==> config.mk <==
export PLATFORM = asap7
export DESIGN_NAME = hub75_column_driver
export DESIGN_NICKNAME = d
export VERILOG_FILES = /design/src/rtl/hub75_pkg.sv /design/src/rtl/hub75_oe_timer.sv /design/src/rtl/hub75_column_driver.sv
export SDC_FILE = /design/constraint.sdc
export NUM_CORES = 1
export LEC_CHECK = 0
export BUFFER_PORTS_ARGS = -buffer_cell BUFx2_ASAP7_75t_R
export CORE_MARGIN = 2
export CORE_UTILIZATION = 49
export CORNER = TC
export CTS_CLUSTER_SIZE = 24
export DETAILED_ROUTE_END_ITERATION = 16
export GPL_TIMING_DRIVEN = 0
export HOLD_SLACK_MARGIN = 3.0
export PLACE_DENSITY = 0.76
export REMOVE_ABC_BUFFERS = 1
export SLEW_MARGIN = 10
export SYNTH_ARGS = -nofsm -noshare
export SYNTH_HDL_FRONTEND = slang
export SYNTH_SLANG_ARGS = --single-unit
==> constraint.sdc <==
# times in ps, capacitances in fF
create_clock -name clk_in -period 380 [get_ports clk_in]
set_clock_uncertainty 10 [all_clocks]
set_input_delay 57 -clock clk_in [delete_from_list [all_inputs] [get_ports clk_in]]
set_output_delay 57 -clock clk_in [all_outputs]
set_load 1 [all_outputs]
==> src/rtl/hub75_pkg.sv <==
// Shared types and constants for the HUB75 column driver.
//   pixel_t     : one RGB pixel, [8:6]=R, [5:3]=G, [2:0]=B
//   state_t     : scan FSM states (exported on the debug port)
//   plane_bits  : {R,G,B} bit of a given BCM plane from one pixel
package hub75_pkg;

  localparam int RGB_RES    = 9;
  localparam int NUM_PLANES = RGB_RES / 3;

  // Least significant bit of each colour channel inside a pixel.
  localparam int R_LSB = 6;
  localparam int G_LSB = 3;
  localparam int B_LSB = 0;

  typedef logic [RGB_RES-1:0] pixel_t;

  typedef enum logic [2:0] {
    IDLE,
    FETCH,
    SHIFT,
    LATCH,
    DISPLAY
  } state_t;

  // Shifting the whole pixel right by the plane index lines up bit `plane`
  // of every channel with that channel's LSB.
  function automatic logic [2:0] plane_bits(input pixel_t px, input logic [1:0] plane);
    pixel_t sh;
    sh = px >> plane;
    return {sh[R_LSB], sh[G_LSB], sh[B_LSB]};
  endfunction

endpackage

==> src/rtl/hub75_oe_timer.sv <==
// BCM display-slot timer. A load pulse starts a slot of BASE_TICKS<<plane
// clocks beginning on the following cycle; oe_n_o is low for the lit part
// of the slot and done_o flags the last clock of the slot.
//   clk_i, rst_n_i : clock, asynchronous active-low reset
//   load_i         : start a slot (one-cycle pulse)
//   plane_i        : BCM plane index 0..2, selects slot length
//   brightness_i   : lit fraction (brightness_i+1)/8 of the slot; 7 = full slot
//   oe_n_o         : registered panel output enable, active low
//   done_o         : high during the last clock of the slot
module hub75_oe_timer #(
  parameter int BASE_TICKS = 8,
  parameter int TW         = $clog2((BASE_TICKS << 2) + 1)
) (
  input  logic       clk_i,
  input  logic       rst_n_i,
  input  logic       load_i,
  input  logic [1:0] plane_i,
  input  logic [2:0] brightness_i,
  output logic       oe_n_o,
  output logic       done_o
);

  logic [TW-1:0] cnt_q;
  logic [TW-1:0] len_q;
  logic [TW-1:0] on_q;
  logic          active_q;
  logic          oe_n_q;
  logic [TW-1:0] cnt_d;
  logic          last_tick;

  function automatic logic [TW-1:0] slot_len(input logic [1:0] plane);
    return TW'(32'(BASE_TICKS) << plane);
  endfunction

  // Product is formed at 32 bits before the divide-by-8 so nothing wraps.
  function automatic logic [TW-1:0] lit_len(input logic [1:0] plane, input logic [2:0] br);
    int unsigned t;
    t = ((32'(BASE_TICKS) << plane) * (32'(br) + 32'd1)) >> 3;
    return TW'(t);
  endfunction

  assign cnt_d     = cnt_q + 1'b1;
  assign last_tick = (cnt_q == len_q - 1'b1);
  assign done_o    = active_q && last_tick;
  assign oe_n_o    = oe_n_q;

  always_ff @(posedge clk_i or negedge rst_n_i) begin
    if (!rst_n_i) begin
      cnt_q    <= '0;
      len_q    <= '0;
      on_q     <= '0;
      active_q <= 1'b0;
      oe_n_q   <= 1'b1;
    end else if (load_i) begin
      cnt_q    <= '0;
      len_q    <= slot_len(plane_i);
      on_q     <= lit_len(plane_i, brightness_i);
      active_q <= 1'b1;
      oe_n_q   <= (lit_len(plane_i, brightness_i) == '0);
    end else if (active_q) begin
      if (last_tick) begin
        cnt_q    <= '0;
        active_q <= 1'b0;
        oe_n_q   <= 1'b1;
      end else begin
        cnt_q  <= cnt_d;
        // Stay lit while the upcoming tick index is inside the lit window.
        oe_n_q <= !(cnt_d < on_q);
      end
    end
  end

endmodule

==> src/rtl/hub75_column_driver.sv <==
// HUB75 column driver: scans every column address of the current rotational
// slice, fetches the column pair from the frame source and shifts it to the
// panel as three BCM planes (shift, latch, display per plane).
// Optional feature macro: HUB75_DIM_EN adds brightness_in, which shortens the
// lit part of each display slot without changing slot length.
//   clk_in, rst_n_in   : clock, asynchronous active-low reset
//   dtheta_in          : current rotational slice
//   dtheta_out         : slice presented to the source, held for a frame
//   column_index_out   : column address presented to the source
//   columns_in         : column pair returned by the source (combinational)
//   rgb1_out, rgb2_out : {R,G,B} plane bits, upper / lower half
//   panel_clk_out      : panel shift clock
//   latch_out          : panel latch strobe
//   oe_n_out           : panel output enable, active low
//   addr_out           : panel scan address
//   frame_done_out     : one-cycle pulse after the last slot of a frame
//   brightness_in      : (HUB75_DIM_EN only) lit fraction, sampled per address
//   dbg_state_out      : current FSM state
// Source interface: there is no valid/ready pair. The source is a pure
// lookup: columns_in must reflect column_index_out/dtheta_out within the
// same cycle, and the driver samples it on the second FETCH cycle.
module hub75_column_driver
  import hub75_pkg::*;
#(
  parameter int SCAN_RATE      = 32,
  parameter int NUM_ROWS       = 64,
  parameter int ROTATIONAL_RES = 256,
  parameter int BASE_TICKS     = 8
) (
  input  logic                              clk_in,
  input  logic                              rst_n_in,
  input  logic [$clog2(ROTATIONAL_RES)-1:0] dtheta_in,
  output logic [$clog2(ROTATIONAL_RES)-1:0] dtheta_out,
  output logic [$clog2(SCAN_RATE)-1:0]      column_index_out,
  input  pixel_t [1:0][NUM_ROWS-1:0]        columns_in,
  output logic [2:0]                        rgb1_out,
  output logic [2:0]                        rgb2_out,
  output logic                              panel_clk_out,
  output logic                              latch_out,
  output logic                              oe_n_out,
  output logic [$clog2(SCAN_RATE)-1:0]      addr_out,
  output logic                              frame_done_out,
`ifdef HUB75_DIM_EN
  input  logic [2:0]                        brightness_in,
`endif
  output state_t                            dbg_state_out
);

  localparam int AW = $clog2(SCAN_RATE);
  localparam int PW = $clog2(NUM_ROWS);
  localparam int DW = $clog2(ROTATIONAL_RES);
  localparam logic [AW-1:0] A_LAST = AW'(SCAN_RATE - 1);
  localparam logic [PW-1:0] P_LAST = PW'(NUM_ROWS - 1);
  localparam logic [1:0]    B_LAST = 2'(NUM_PLANES - 1);

  state_t                    state_q;
  logic                      ph_q;        // cycle within a FETCH or SHIFT step
  logic                      first_q;     // forces a frame after reset
  logic [DW-1:0]             last_dth_q;
  logic [DW-1:0]             dtheta_q;
  logic [AW-1:0]             col_q;
  logic [AW-1:0]             a_q;
  logic [AW-1:0]             addr_q;
  logic [PW-1:0]             p_q;
  logic [1:0]                b_q;
  logic [2:0]                rgb1_q;
  logic [2:0]                rgb2_q;
  logic                      pclk_q;
  logic                      latch_q;
  logic                      done_q;
  pixel_t [1:0][NUM_ROWS-1:0] shadow_q;

  logic [AW-1:0] a_d;
  logic [PW-1:0] p_d;
  logic [1:0]    b_d;
  logic [2:0]    bright;
  logic          slot_done;

  assign a_d = a_q + 1'b1;
  assign p_d = p_q + 1'b1;
  assign b_d = b_q + 1'b1;

`ifdef HUB75_DIM_EN
  logic [2:0] bright_q;
  assign bright = bright_q;
`else
  assign bright = 3'd7;
`endif

  // Shadow copy keeps the shift data stable even if the source moves on.
  always_ff @(posedge clk_in) begin
    if (state_q == FETCH && ph_q) shadow_q <= columns_in;
  end

  always_ff @(posedge clk_in or negedge rst_n_in) begin
    if (!rst_n_in) begin
      state_q    <= IDLE;
      ph_q       <= 1'b0;
      first_q    <= 1'b1;
      last_dth_q <= '0;
      dtheta_q   <= '0;
      col_q      <= '0;
      a_q        <= '0;
      addr_q     <= '0;
      p_q        <= '0;
      b_q        <= '0;
      rgb1_q     <= '0;
      rgb2_q     <= '0;
      pclk_q     <= 1'b0;
      latch_q    <= 1'b0;
      done_q     <= 1'b0;
`ifdef HUB75_DIM_EN
      bright_q   <= '0;
`endif
    end else begin
      latch_q <= 1'b0;
      done_q  <= 1'b0;
      case (state_q)
        IDLE: begin
          if (first_q || dtheta_in != last_dth_q) begin
            first_q    <= 1'b0;
            last_dth_q <= dtheta_in;
            dtheta_q   <= dtheta_in;
            a_q        <= '0;
            col_q      <= '0;
            ph_q       <= 1'b0;
            state_q    <= FETCH;
          end
        end
        FETCH: begin
          if (!ph_q) begin
            ph_q <= 1'b1;
          end else begin
            // OE is high here, so the scan address may move.
            ph_q    <= 1'b0;
            addr_q  <= a_q;
            b_q     <= '0;
            p_q     <= '0;
            pclk_q  <= 1'b0;
            // Shadow loads this same edge, so take pixel 0 from the source.
            rgb1_q  <= plane_bits(columns_in[0][0], 2'd0);
            rgb2_q  <= plane_bits(columns_in[1][0], 2'd0);
`ifdef HUB75_DIM_EN
            bright_q <= brightness_in;
`endif
            state_q <= SHIFT;
          end
        end
        SHIFT: begin
          if (!ph_q) begin
            pclk_q <= 1'b1;
            ph_q   <= 1'b1;
          end else begin
            pclk_q <= 1'b0;
            ph_q   <= 1'b0;
            if (p_q == P_LAST) begin
              rgb1_q  <= '0;
              rgb2_q  <= '0;
              latch_q <= 1'b1;
              state_q <= LATCH;
            end else begin
              p_q    <= p_d;
              rgb1_q <= plane_bits(shadow_q[0][p_d], b_q);
              rgb2_q <= plane_bits(shadow_q[1][p_d], b_q);
            end
          end
        end
        LATCH: begin
          state_q <= DISPLAY;
        end
        DISPLAY: begin
          if (slot_done) begin
            if (b_q != B_LAST) begin
              b_q     <= b_d;
              p_q     <= '0;
              rgb1_q  <= plane_bits(shadow_q[0][0], b_d);
              rgb2_q  <= plane_bits(shadow_q[1][0], b_d);
              state_q <= SHIFT;
            end else if (a_q == A_LAST) begin
              done_q  <= 1'b1;
              state_q <= IDLE;
            end else begin
              a_q     <= a_d;
              col_q   <= a_d;
              state_q <= FETCH;
            end
          end
        end
        default: state_q <= IDLE;
      endcase
    end
  end

  hub75_oe_timer #(
    .BASE_TICKS(BASE_TICKS)
  ) u_oe_timer (
    .clk_i       (clk_in),
    .rst_n_i     (rst_n_in),
    .load_i      (state_q == LATCH),
    .plane_i     (b_q),
    .brightness_i(bright),
    .oe_n_o      (oe_n_out),
    .done_o      (slot_done)
  );

  assign dtheta_out       = dtheta_q;
  assign column_index_out = col_q;
  assign rgb1_out         = rgb1_q;
  assign rgb2_out         = rgb2_q;
  assign panel_clk_out    = pclk_q;
  assign latch_out        = latch_q;
  assign addr_out         = addr_q;
  assign frame_done_out   = done_q;
  assign dbg_state_out    = state_q;

endmodule

-- Word-level counts from Yosys, hierarchy flattened
Index checks and enable logic that the tools add are counted.
W data, S select, Z words.
- bits in registers: 1206
- input bits: 1162
- output and inout port bits: 31
- word-level logic and storage cells: 257
- add/sub/neg operators: 5
- order comparisons: 2
- equality and inequality tests: 18
- shift-type cells: 5
- multiplexer cells: 60
- reductions and logical operators: 22
- operator list (cell ; number):
    $bmux W9 S6 ; 2
    $mux W6 ; 8
    $mux W3 ; 15
    $shr A9 B2 Y7 ; 4
    $mux W5 ; 4
    $ne A2 B2 Y1 const B ; 10
    $mux W9 ; 2
    $pmux W3 S3 ; 2
    $pmux W6 S3 ; 1
    $mux W1 ; 17
    $pmux W3 S5 ; 1
    $reduce_and A5 Y1 ; 3
    $add A6 B1 Y6 const B ; 2
    $pmux W5 S2 ; 1
    $reduce_bool A2 Y1 ; 5
    $mux W2 ; 4
    $ne A8 B8 Y1 ; 1
    $reduce_and A2 Y1 ; 4
    $lt A6 B7 Y1 const B ; 1
    $eq A3 B2 Y1 const B ; 2
    $eq A6 B6 Y1 ; 1
    $eq A6 B6 Y1 const B ; 1
    $logic_not A6 Y1 ; 1
    $lt A6 B6 Y1 ; 1
    other kinds (17) ; 19

-- Depth between registers and ports, before layout
Gate-level depths: netlist of run 1.
- depth after elaboration: 7
- gate-level depth with buffers: 12
- mapped depth without buffers: 8

-- Hierarchy
A second synthesis of run 1 with hierarchy kept.
- cell total of the unflattened synthesis: 5647
- area total of the unflattened synthesis: 774.023 um2
- modules (own cells, without submodules) (module ; instances ; cells an instance ; area each (um2) ; seq. area each (um2)):
    hub75_column_driver ; 1 ; 5502 ; 755.215 ; 351.086
    hub75_oe_timer ; 1 ; 145 ; 18.808 ; 6.444

-- Worst setup path after synthesis of run 1
No wires, ideal clock.
- path type: register to register
- start point: reg p_q[1]
- end point: reg rgb2_q[2], in the netlist rgb2_out[2]
- setup time: 19.0 ps
- arrival: 372.2 ps
- required time: 351.0 ps
- slack: -21.1 ps
- stages on the path, launching flop included: 10
- path buffers: 2
- period minus slack after synthesis: 401.1 ps
- cells stage by stage: DFFASRHQNx1 > BUFx6f > OR5x1 > XNOR2x1 > BUFx3 > AND2x2 > OA211x2 > OR4x1 > OAI22x1 > AO211x2
- word-level cells in the longest chain between the ends: 7
- elaborated cells on any way between the ends: 8
- classes of those cells: 1 x add/sub; 1 x eq/ne; 1 x shift; 5 x mux
- RTL lines (element ; line ; RTL):
    start, declared ; hub75_column_driver.sv:64 ; logic [PW-1:0] p_q;
    start signal, assigned ; hub75_column_driver.sv:162 ; p_q <= p_d;
    $add A6 B1 Y6 ; hub75_column_driver.sv:80 ; assign p_d = p_q + 1'b1;
    $bmux W9 S6 ; hub75_column_driver.sv:164 ; rgb2_q <= plane_bits(shadow_q[1][p_d], b_q);
    $mux W9 (implied by the code) ; hub75_column_driver.sv:164 ;
    $shr A9 B2 Y7 ; hub75_pkg.sv:29 ; sh = px >> plane;
    $mux W3 * ; hub75_column_driver.sv:156 ; if (p_q == P_LAST) begin
    $mux W3 * ; hub75_column_driver.sv:150 ; if (!ph_q) begin
    $pmux W3 S3 * ; hub75_column_driver.sv:118 ; case (state_q)
    end signal, assigned ; hub75_column_driver.sv:142 ; rgb2_q <= plane_bits(columns_in[1][0], 2'd0);
    end signal, assigned ; hub75_column_driver.sv:164 ;
    end signal, assigned ; hub75_column_driver.sv:177 ; rgb2_q <= plane_bits(shadow_q[1][0], b_d);
    end, declared ; hub75_column_driver.sv:67 ; logic [2:0] rgb2_q;
Every way passes the cells marked *; elsewhere a longest branch is shown, timed or not. The select of a mux whose other input is x is not followed.
A chain may end at the register's enable or synchronous reset.

-- Worst setup path after layout of run 1
- start point: reg p_q[2]
- end point: reg rgb2_q[2], in the netlist rgb2_out[2]
The elaborated chain is that of the path after synthesis.

==> results of run 1 <==
## routing by layer
layer,wire (um),global-route usage (%),up-vias
M6,67,0.0129,18
M3,17600,33.7,11800
M2,9470,35.5,43700
M7,45,0,-
M5,3390,7.03,87
M1,-,-,28600
M4,7430,9.04,2354
## power breakdown
part | switching, mW | leakage (nW) | internal (mW)
Clock | 1.46 | 43.1 | 1.49
Sequential | 1.61 | 273 | 7.33
Combinational | 5.28 | 873 | 7.11
Total | 8.34 | 1190 | 15.9
## flip-flops by register name, indices dropped and copies added, names as in the netlist
name and flops:
p_q 6, dbg_state_out 3, u_oe_timer.cnt_q 6, shadow_q 1152, ph_q 1, u_oe_timer.on_q 3
dtheta_out 8, rgb1_out 3, rgb2_out 3, addr_out 5, b_q 2, frame_done_out 1
a_q 5, latch_out 1, u_oe_timer.oe_n_o 1, panel_clk_out 1, first_q 1, u_oe_timer.active_q 1
## kinds of logic (layout without fill, tap and decap cells)
group | Yosys count | count (layout) | synth area share, %
compound gates | 2154 | 2154 | 29.1
xor+xnor | 21 | 25 | 0.442
fa+ha+maj | 2 | 2 | 0.0341
buf+inv | 540 | 5144 | 5.01
flops | 1203 | 1203 | 46.2
other cells | 1 | 51 | 0.00569
simple gates | 1671 | 1676 | 19.2
## path summary, 6_finish.rpt
path,startpoint,to,slack [ps],cells after the start
worst max-delay path,p_q[2]$_DFFE_PN0P_,rgb2_out[2]$_DFFE_PN0P_,-154,12
worst min-delay path,columns_in[30],shadow_q[30]$_DFFE_PP_,-15,4
worst max register to register,p_q[2]$_DFFE_PN0P_,rgb2_out[2]$_DFFE_PN0P_,-154,12
worst min register to register,panel_clk_out$_DFFE_PN0P_,panel_clk_out$_DFFE_PN0P_,49,1
max in group asynchronous,rst_n_in,u_oe_timer.oe_n_o$_DFFE_PN1P_,242,8
min in group asynchronous,rst_n_in,dtheta_out[3]$_DFFE_PN0P_,27,7
## Yosys cell counts, types with 55 or more instances
master    count  share of area [%]
OR2x2       198                2.3
OA21x2      241                3.2
AND2x2      127                1.4
NOR2x1     1167                 13
OA211x2      84                1.3
INVx1        62               0.35
AO21x1     1352                 15
BUFx2       433                4.1
AO221x1      81                1.5
AO222x2      58                1.3
DFFHQNx1   1152                 44
AO32x1       55               0.83
OA22x2       83                1.6
## critical path, stage by stage, from the launching register on
cell and delay (ps):
DFFASRHQNx1 67, BUFx6f 27, BUFx6f 27, INVx5 27, BUFx16f 35, XNOR2x2 63, BUFx3 33, OA21x2 19
AO221x1 31, OA211x2 38, OR4x1 47, OAI22x1 22, AO211x2 32
## layout make-up
type	count	share of cell area [%]
clock buffers	109	2.23
clock inverters	14	0.197
inverters	63	0.293
multi-input cells	3857	31.7
flip-flops and latches	1203	29.5
well taps	366	0.887
tie cells	51	0.185
repair buffers	4956	35.0
repair inverters	2	0.0194
## through the flow
stage               worst slack [ps]  cells  power, mW  instance area, um2
floorplan                      -8227   5165       10.2                 735
global placement               -9567   6723       9.76                 833
detailed placement              -362   6933       17.7                 882
CTS                             -143   8643       21.7                1040
global route                    -159  10600       24.5                1200
finish                          -154  10600       24.3                1200
## repair_timing
item | 4_1_cts | 5_1_grt
cloned | 36 | 94
pin swaps | 50 | 44
setup endpoints to repair | 876 | 476
hold endpoints to repair | 1212 | 1052
setup buffers | 127 | 149
resized for setup | 110 | 269
hold buffers | 1441 | 1771
==> summary.txt, run 1 <==
Final min period = 534 ps
Post-Syn Area = 769 um2
CTS sink cnt = 1203
Yosys cell types = 51
Root Buffer = BUFx8
TritonCTS clock tree = built
register area = 355 um2
CP endpoint kind = flip-flop
vias in the first global route = 61900
I/O Pins = 1193
worst skew pair latency = 116 ps
Vias = 86600
FF+latch count, synth = 1203
Critical Path AT = 613 ps
CTS Buffer Depth = 3
unrepaired setup endpoints after global routing = true
syn_area_per_cell = 0.137 um2
peak supply drop = 7.61 mV
hold_ws = -15.1 ps
final net count = 11400
gr ovfl total = 0
Vias/cell = 8.15
period utilization = 140%
Ant. Diodes = 0
DR WL/cell = 3.57 um
footprint of the multi-input gates = 381 um2
failing checks = hold timing, setup timing
Layout area overhead = 56.6%
Port Buffers = 1192
initial DRC count = 2590
critical path class = reg -> reg
Num CTS Buffers = 67
YS warnings = 1
Util after Layout = 77.3%
CP Max Fanout = 32
DRT antenna net count = 0
Detailed Route WL = 38000 um
Setup WS post-layout = -154 ps
Slew HR = 27.0%
Worst Setup Start Kind = flip-flop
largest net degree at the start of global routing = 95
Die Width = 43.6 um
Leakage = 1190 nW
initial core utilization = 49.3%
fmax = 1870 MHz
Slew Limit Fails = 0
Setup TNS Final = -4060 ps
CTS clk-pin slew, worst paths = 29 ps
commonest non-fill, non-tap cell in the layout = BUFx2
commonest non-fill, non-tap cells in the layout = BUFx2 (4399), AO21x1 (1350), DFFHQNx1 (1152)
MaxCap Viol Count = 0
# setup viols final = 346
Fill cells = 4134
status = finished, violations left
share of synthesized registers carrying an async set or reset = 4.24%
die height = 43.6 um
Seq/Total Area, Yosys = 46.2%
placeable core region = 1560 um2
GP Congestion = 0.610
HP Class = in -> reg
H-tree Lvls = 3
die area = 1900 um2
DP HPWL = 19700 um
site row count = 146
DRC viols = 0
predominant post-synthesis flop cell = DFFHQNx1
cell count after synthesis = 5592
DR pass1 iterations = 6
required time at the worst-slack endpoint = 460 ps
actual slew at the worst max-slew pin = 233 ps
Power Density = 20200 nW/um2
share of layout cells above drive strength 1 = 59.0%
Total GRT Usage = 17.3%
first-pass GRT wire length = 39900 um
final hold violation count = 186
(Power assumes the default switching activity.)
==> run 2, diff against run 1 <==
--- a/config.mk
+++ b/config.mk
@@ -11,7 +11,6 @@
 export CORNER = TC
 export CTS_CLUSTER_SIZE = 24
 export DETAILED_ROUTE_END_ITERATION = 16
-export GPL_TIMING_DRIVEN = 0
 export HOLD_SLACK_MARGIN = 3.0
 export PLACE_DENSITY = 0.76
 export REMOVE_ABC_BUFFERS = 1
==> summary.txt, run 2 (synthesis gave the netlist of run 1 again) <==
status = finished, violations left (unchanged)
failing checks = hold timing, setup timing (unchanged)
H-tree Lvls = 3 (unchanged)
Crit-path slowest cell = DFFASRHQNx1 (unchanged)
Largest stage delay, worst path = 76 ps (was 67 ps)
CP endpoint kind = flip-flop (unchanged)
Port Buffers = 1192 (unchanged)
M2 Wirelength = 9190 um (was 9470 um)
GP Congestion = 0.638 (was 0.610)
final hold violation count = 292 (was 186)
Ant. Diodes = 0 (unchanged)
actual slew at the worst max-slew pin = 181 ps (was 233 ps)
I/O Pins = 1193 (unchanged)
Internal Power = 15.3 mW (was 15.9 mW)
critical path class = reg -> reg (unchanged)
Detail Route M4 WL = 6160 um (was 7430 um)
Worst Setup Start Kind = flip-flop (unchanged)
commonest non-fill, non-tap cell in the layout = BUFx2 (unchanged)
CP Max Fanout = 91 (was 32)
first-pass GRT wire length = 39500 um (was 39900 um)
Util after Layout = 73.3% (was 77.3%)
Setup WS post-layout = -101 ps (was -154 ps)
Vias = 81700 (was 86600)
Vias/cell = 7.86 (was 8.15)
Final min period = 481 ps (was 534 ps)
WHS Path Cells = 4 (unchanged)
required time at the worst-slack endpoint = 453 ps (was 460 ps)
initial DRC count = 2441 (was 2590)
Root Buffer = BUFx8 (unchanged)
Comb power frac = 48.9% (was 51.0%)
period utilization = 127% (was 140%)
initial core utilization = 49.3% (unchanged)
worst skew pair latency = 115 ps (was 116 ps)
DR pass1 iterations = 5 (was 6)
post-route cell area = 1140 um2 (was 1200 um2)
die height = 43.6 um (unchanged)
peak supply drop = 7.18 mV (was 7.61 mV)
CTS sink cnt = 1203 (unchanged)
Switch Pwr = 8.00 mW (was 8.34 mW)
worst r2r path cells = 10 (was 12)
Setup TNS Final = -1310 ps (was -4060 ps)
die area = 1900 um2 (unchanged)
Total GRT Usage = 17.0% (was 17.3%)
reg2reg setup slack = -101 ps (was -154 ps)
largest net degree at the start of global routing = 126 (was 95)
Sw Share = 34.3% (was 34.4%)
DRT antenna net count = 0 (unchanged)
Critical Path AT = 555 ps (was 613 ps)
share of layout cells above drive strength 1 = 57.4% (was 59.0%)
hold_ws = -13.2 ps (was -15.1 ps)
unrepaired setup endpoints after global routing = true (unchanged)
Leakage = 1030 nW (was 1190 nW)
vias in the first global route = 61300 (was 61900)
max reg flops = 1152 (unchanged)
Tot Pwr = 23.3 mW (was 24.3 mW)
CTS clk-pin slew, worst paths = 24 ps (was 29 ps)
Slew Limit Fails = 0 (unchanged)
MaxCap Viol Count = 0 (unchanged)
M3 wire len = 16400 um (was 17600 um)
Setup WS pre-CTS = -62.2 ps (was -362 ps)
sequential share of power = 38.6% (was 36.8%)
hold_sp = columns_in[855] (was columns_in[30])
Power Density = 20400 nW/um2 (was 20200 nW/um2)
r2r startpoint = p_q[1]$_DFFE_PN0P_ (was p_q[2]$_DFFE_PN0P_)
DP HPWL = 21000 um (was 19700 um)
# setup viols final = 154 (was 346)
final net count = 11100 (was 11400)
Slew HR = 43.3% (was 27.0%)
r2r endpoint = rgb1_out[0]$_DFFE_PN0P_ (was rgb2_out[2]$_DFFE_PN0P_)
Die Width = 43.6 um (unchanged)
Num CTS Buffers = 68 (was 67)
commonest non-fill, non-tap cells in the layout = BUFx2 (4376), AO21x1 (1352), NOR2x1 (1156) (was BUFx2 (4399), AO21x1 (1350), DFFHQNx1 (1152))
Detailed Route WL = 34400 um (was 38000 um)
gr ovfl total = 0 (unchanged)
DRC viols = 0 (unchanged)
HP Class = in -> reg (unchanged)
Clk network pwr share = 12.5% (was 12.1%)
fmax = 2080 MHz (was 1870 MHz)
placed inst area = 874 um2 (was 882 um2)
DR WL/cell = 3.31 um (was 3.57 um)
TritonCTS clock tree = built (unchanged)
most flop-heavy register = shadow_q (unchanged)
placeable core region = 1560 um2 (unchanged)
Endpoint, Worst Hold = shadow_q[855]$_DFFE_PP_ (was shadow_q[30]$_DFFE_PP_)
CTS Buffer Depth = 3 (unchanged)
Layout area overhead = 48.5% (was 56.6%)
critical path cell sequence = BUFx6f -> BUFx16f -> OA21x2 -> AO21x1 -> OA211x2 -> AO221x1 -> OAI22x1 -> OR4x1 -> AND5x1 -> OR3x1 (was BUFx6f -> BUFx6f -> INVx5 -> BUFx16f -> XNOR2x2 -> BUFx3 -> OA21x2 -> AO221x1 -> OA211x2 -> OR4x1 -> OAI22x1 -> AO211x2)
site row count = 146 (unchanged)
==> run 2: worst max-delay path by stage <==
stage | slack [ps] | start | end | depth (start not counted)
final | -101 | p_q[1]$_DFFE_PN0P_ | rgb1_out[0]$_DFFE_PN0P_ | 10
after global routing | -87 | p_q[1]$_DFFE_PN0P_ | rgb1_out[0]$_DFFE_PN0P_ | 10
after CTS | -61 | p_q[1]$_DFFE_PN0P_ | rgb2_out[0]$_DFFE_PN0P_ | 10
after detailed placement | -62 | p_q[1]$_DFFE_PN0P_ | rgb2_out[0]$_DFFE_PN0P_ | 10
after global placement | -56 | p_q[1]$_DFFE_PN0P_ | rgb2_out[0]$_DFFE_PN0P_ | 10
after floorplan | -8227 | dbg_state_out[0]$_DFFE_PN0P_ | addr_out[0]$_DFFE_PN0P_ | 3
==> run 2: repair_timing <==
action / CTS / global route
resized for setup: 11 / 64
cloned: 1 / 4
endpoints found under the setup margin: 8 / 366
setup buffers: 1 / 12
pin swaps: 1 / 16
hold buffers: 1442 / 1734
endpoints found under the hold margin: 1196 / 1150
==> run 2: worst max-delay path: cells and delay by family, from the launching register on <==
| kind | cells | cell delay (ps) |
|---|---|---|
| DFF | 1 | 76 |
| and+or+nand+nor | 3 | 87 |
| AOI/OAI and AO/OA | 5 | 164 |
| buffers and inverters | 2 | 62 |
==> run 2: power groups by stage <==
stage | logic, mW | registers [mW] | clock network, mW
2_1_floorplan | 4.58 | 5.60 | 0
3_3_place_gp | 8.48 | 8.96 | 0
3_5_place_dp | 8.57 | 8.95 | 0
4_1_cts | 9.52 | 8.83 | 2.86
5_1_grt | 11.6 | 9.03 | 2.97
6_report | 11.4 | 8.99 | 2.92
==> run 2: layer usage <==
| layer | vias up | track usage [%] | share of wire (%) |
|---|---|---|---|
| M1 | 28200 | - | - |
| M2 | 41600 | 35.4 | 27 |
| M3 | 10100 | 33.3 | 48 |
| M4 | 1807 | 8.91 | 18 |
| M5 | 52 | 5.94 | 7.5 |
| M6 | 2 | 0 | 0.19 |
| M7 | - | 0 | 0.017 |
==> run 2: per-stage QoR <==
stage	cells	hold slack, ps
2_1_floorplan	5165	20.3
3_3_place_gp	7083	48.5
3_5_place_dp	7083	49.3
4_1_cts	8650	-52.0
5_1_grt	10400	-20.6
6_report	10400	-13.2
==> run 2: area by class of cell <==
cell class | instances | area [um2]
clock buffers | 102 | 25.8
clock inverters | 21 | 4.37
fillers | 5369 | 416
inverters | 63 | 2.84
multi-input cells | 3848 | 376
flip-flops and latches | 1203 | 355
well taps | 366 | 10.7
tie cells | 51 | 2.23
repair buffers | 4746 | 365
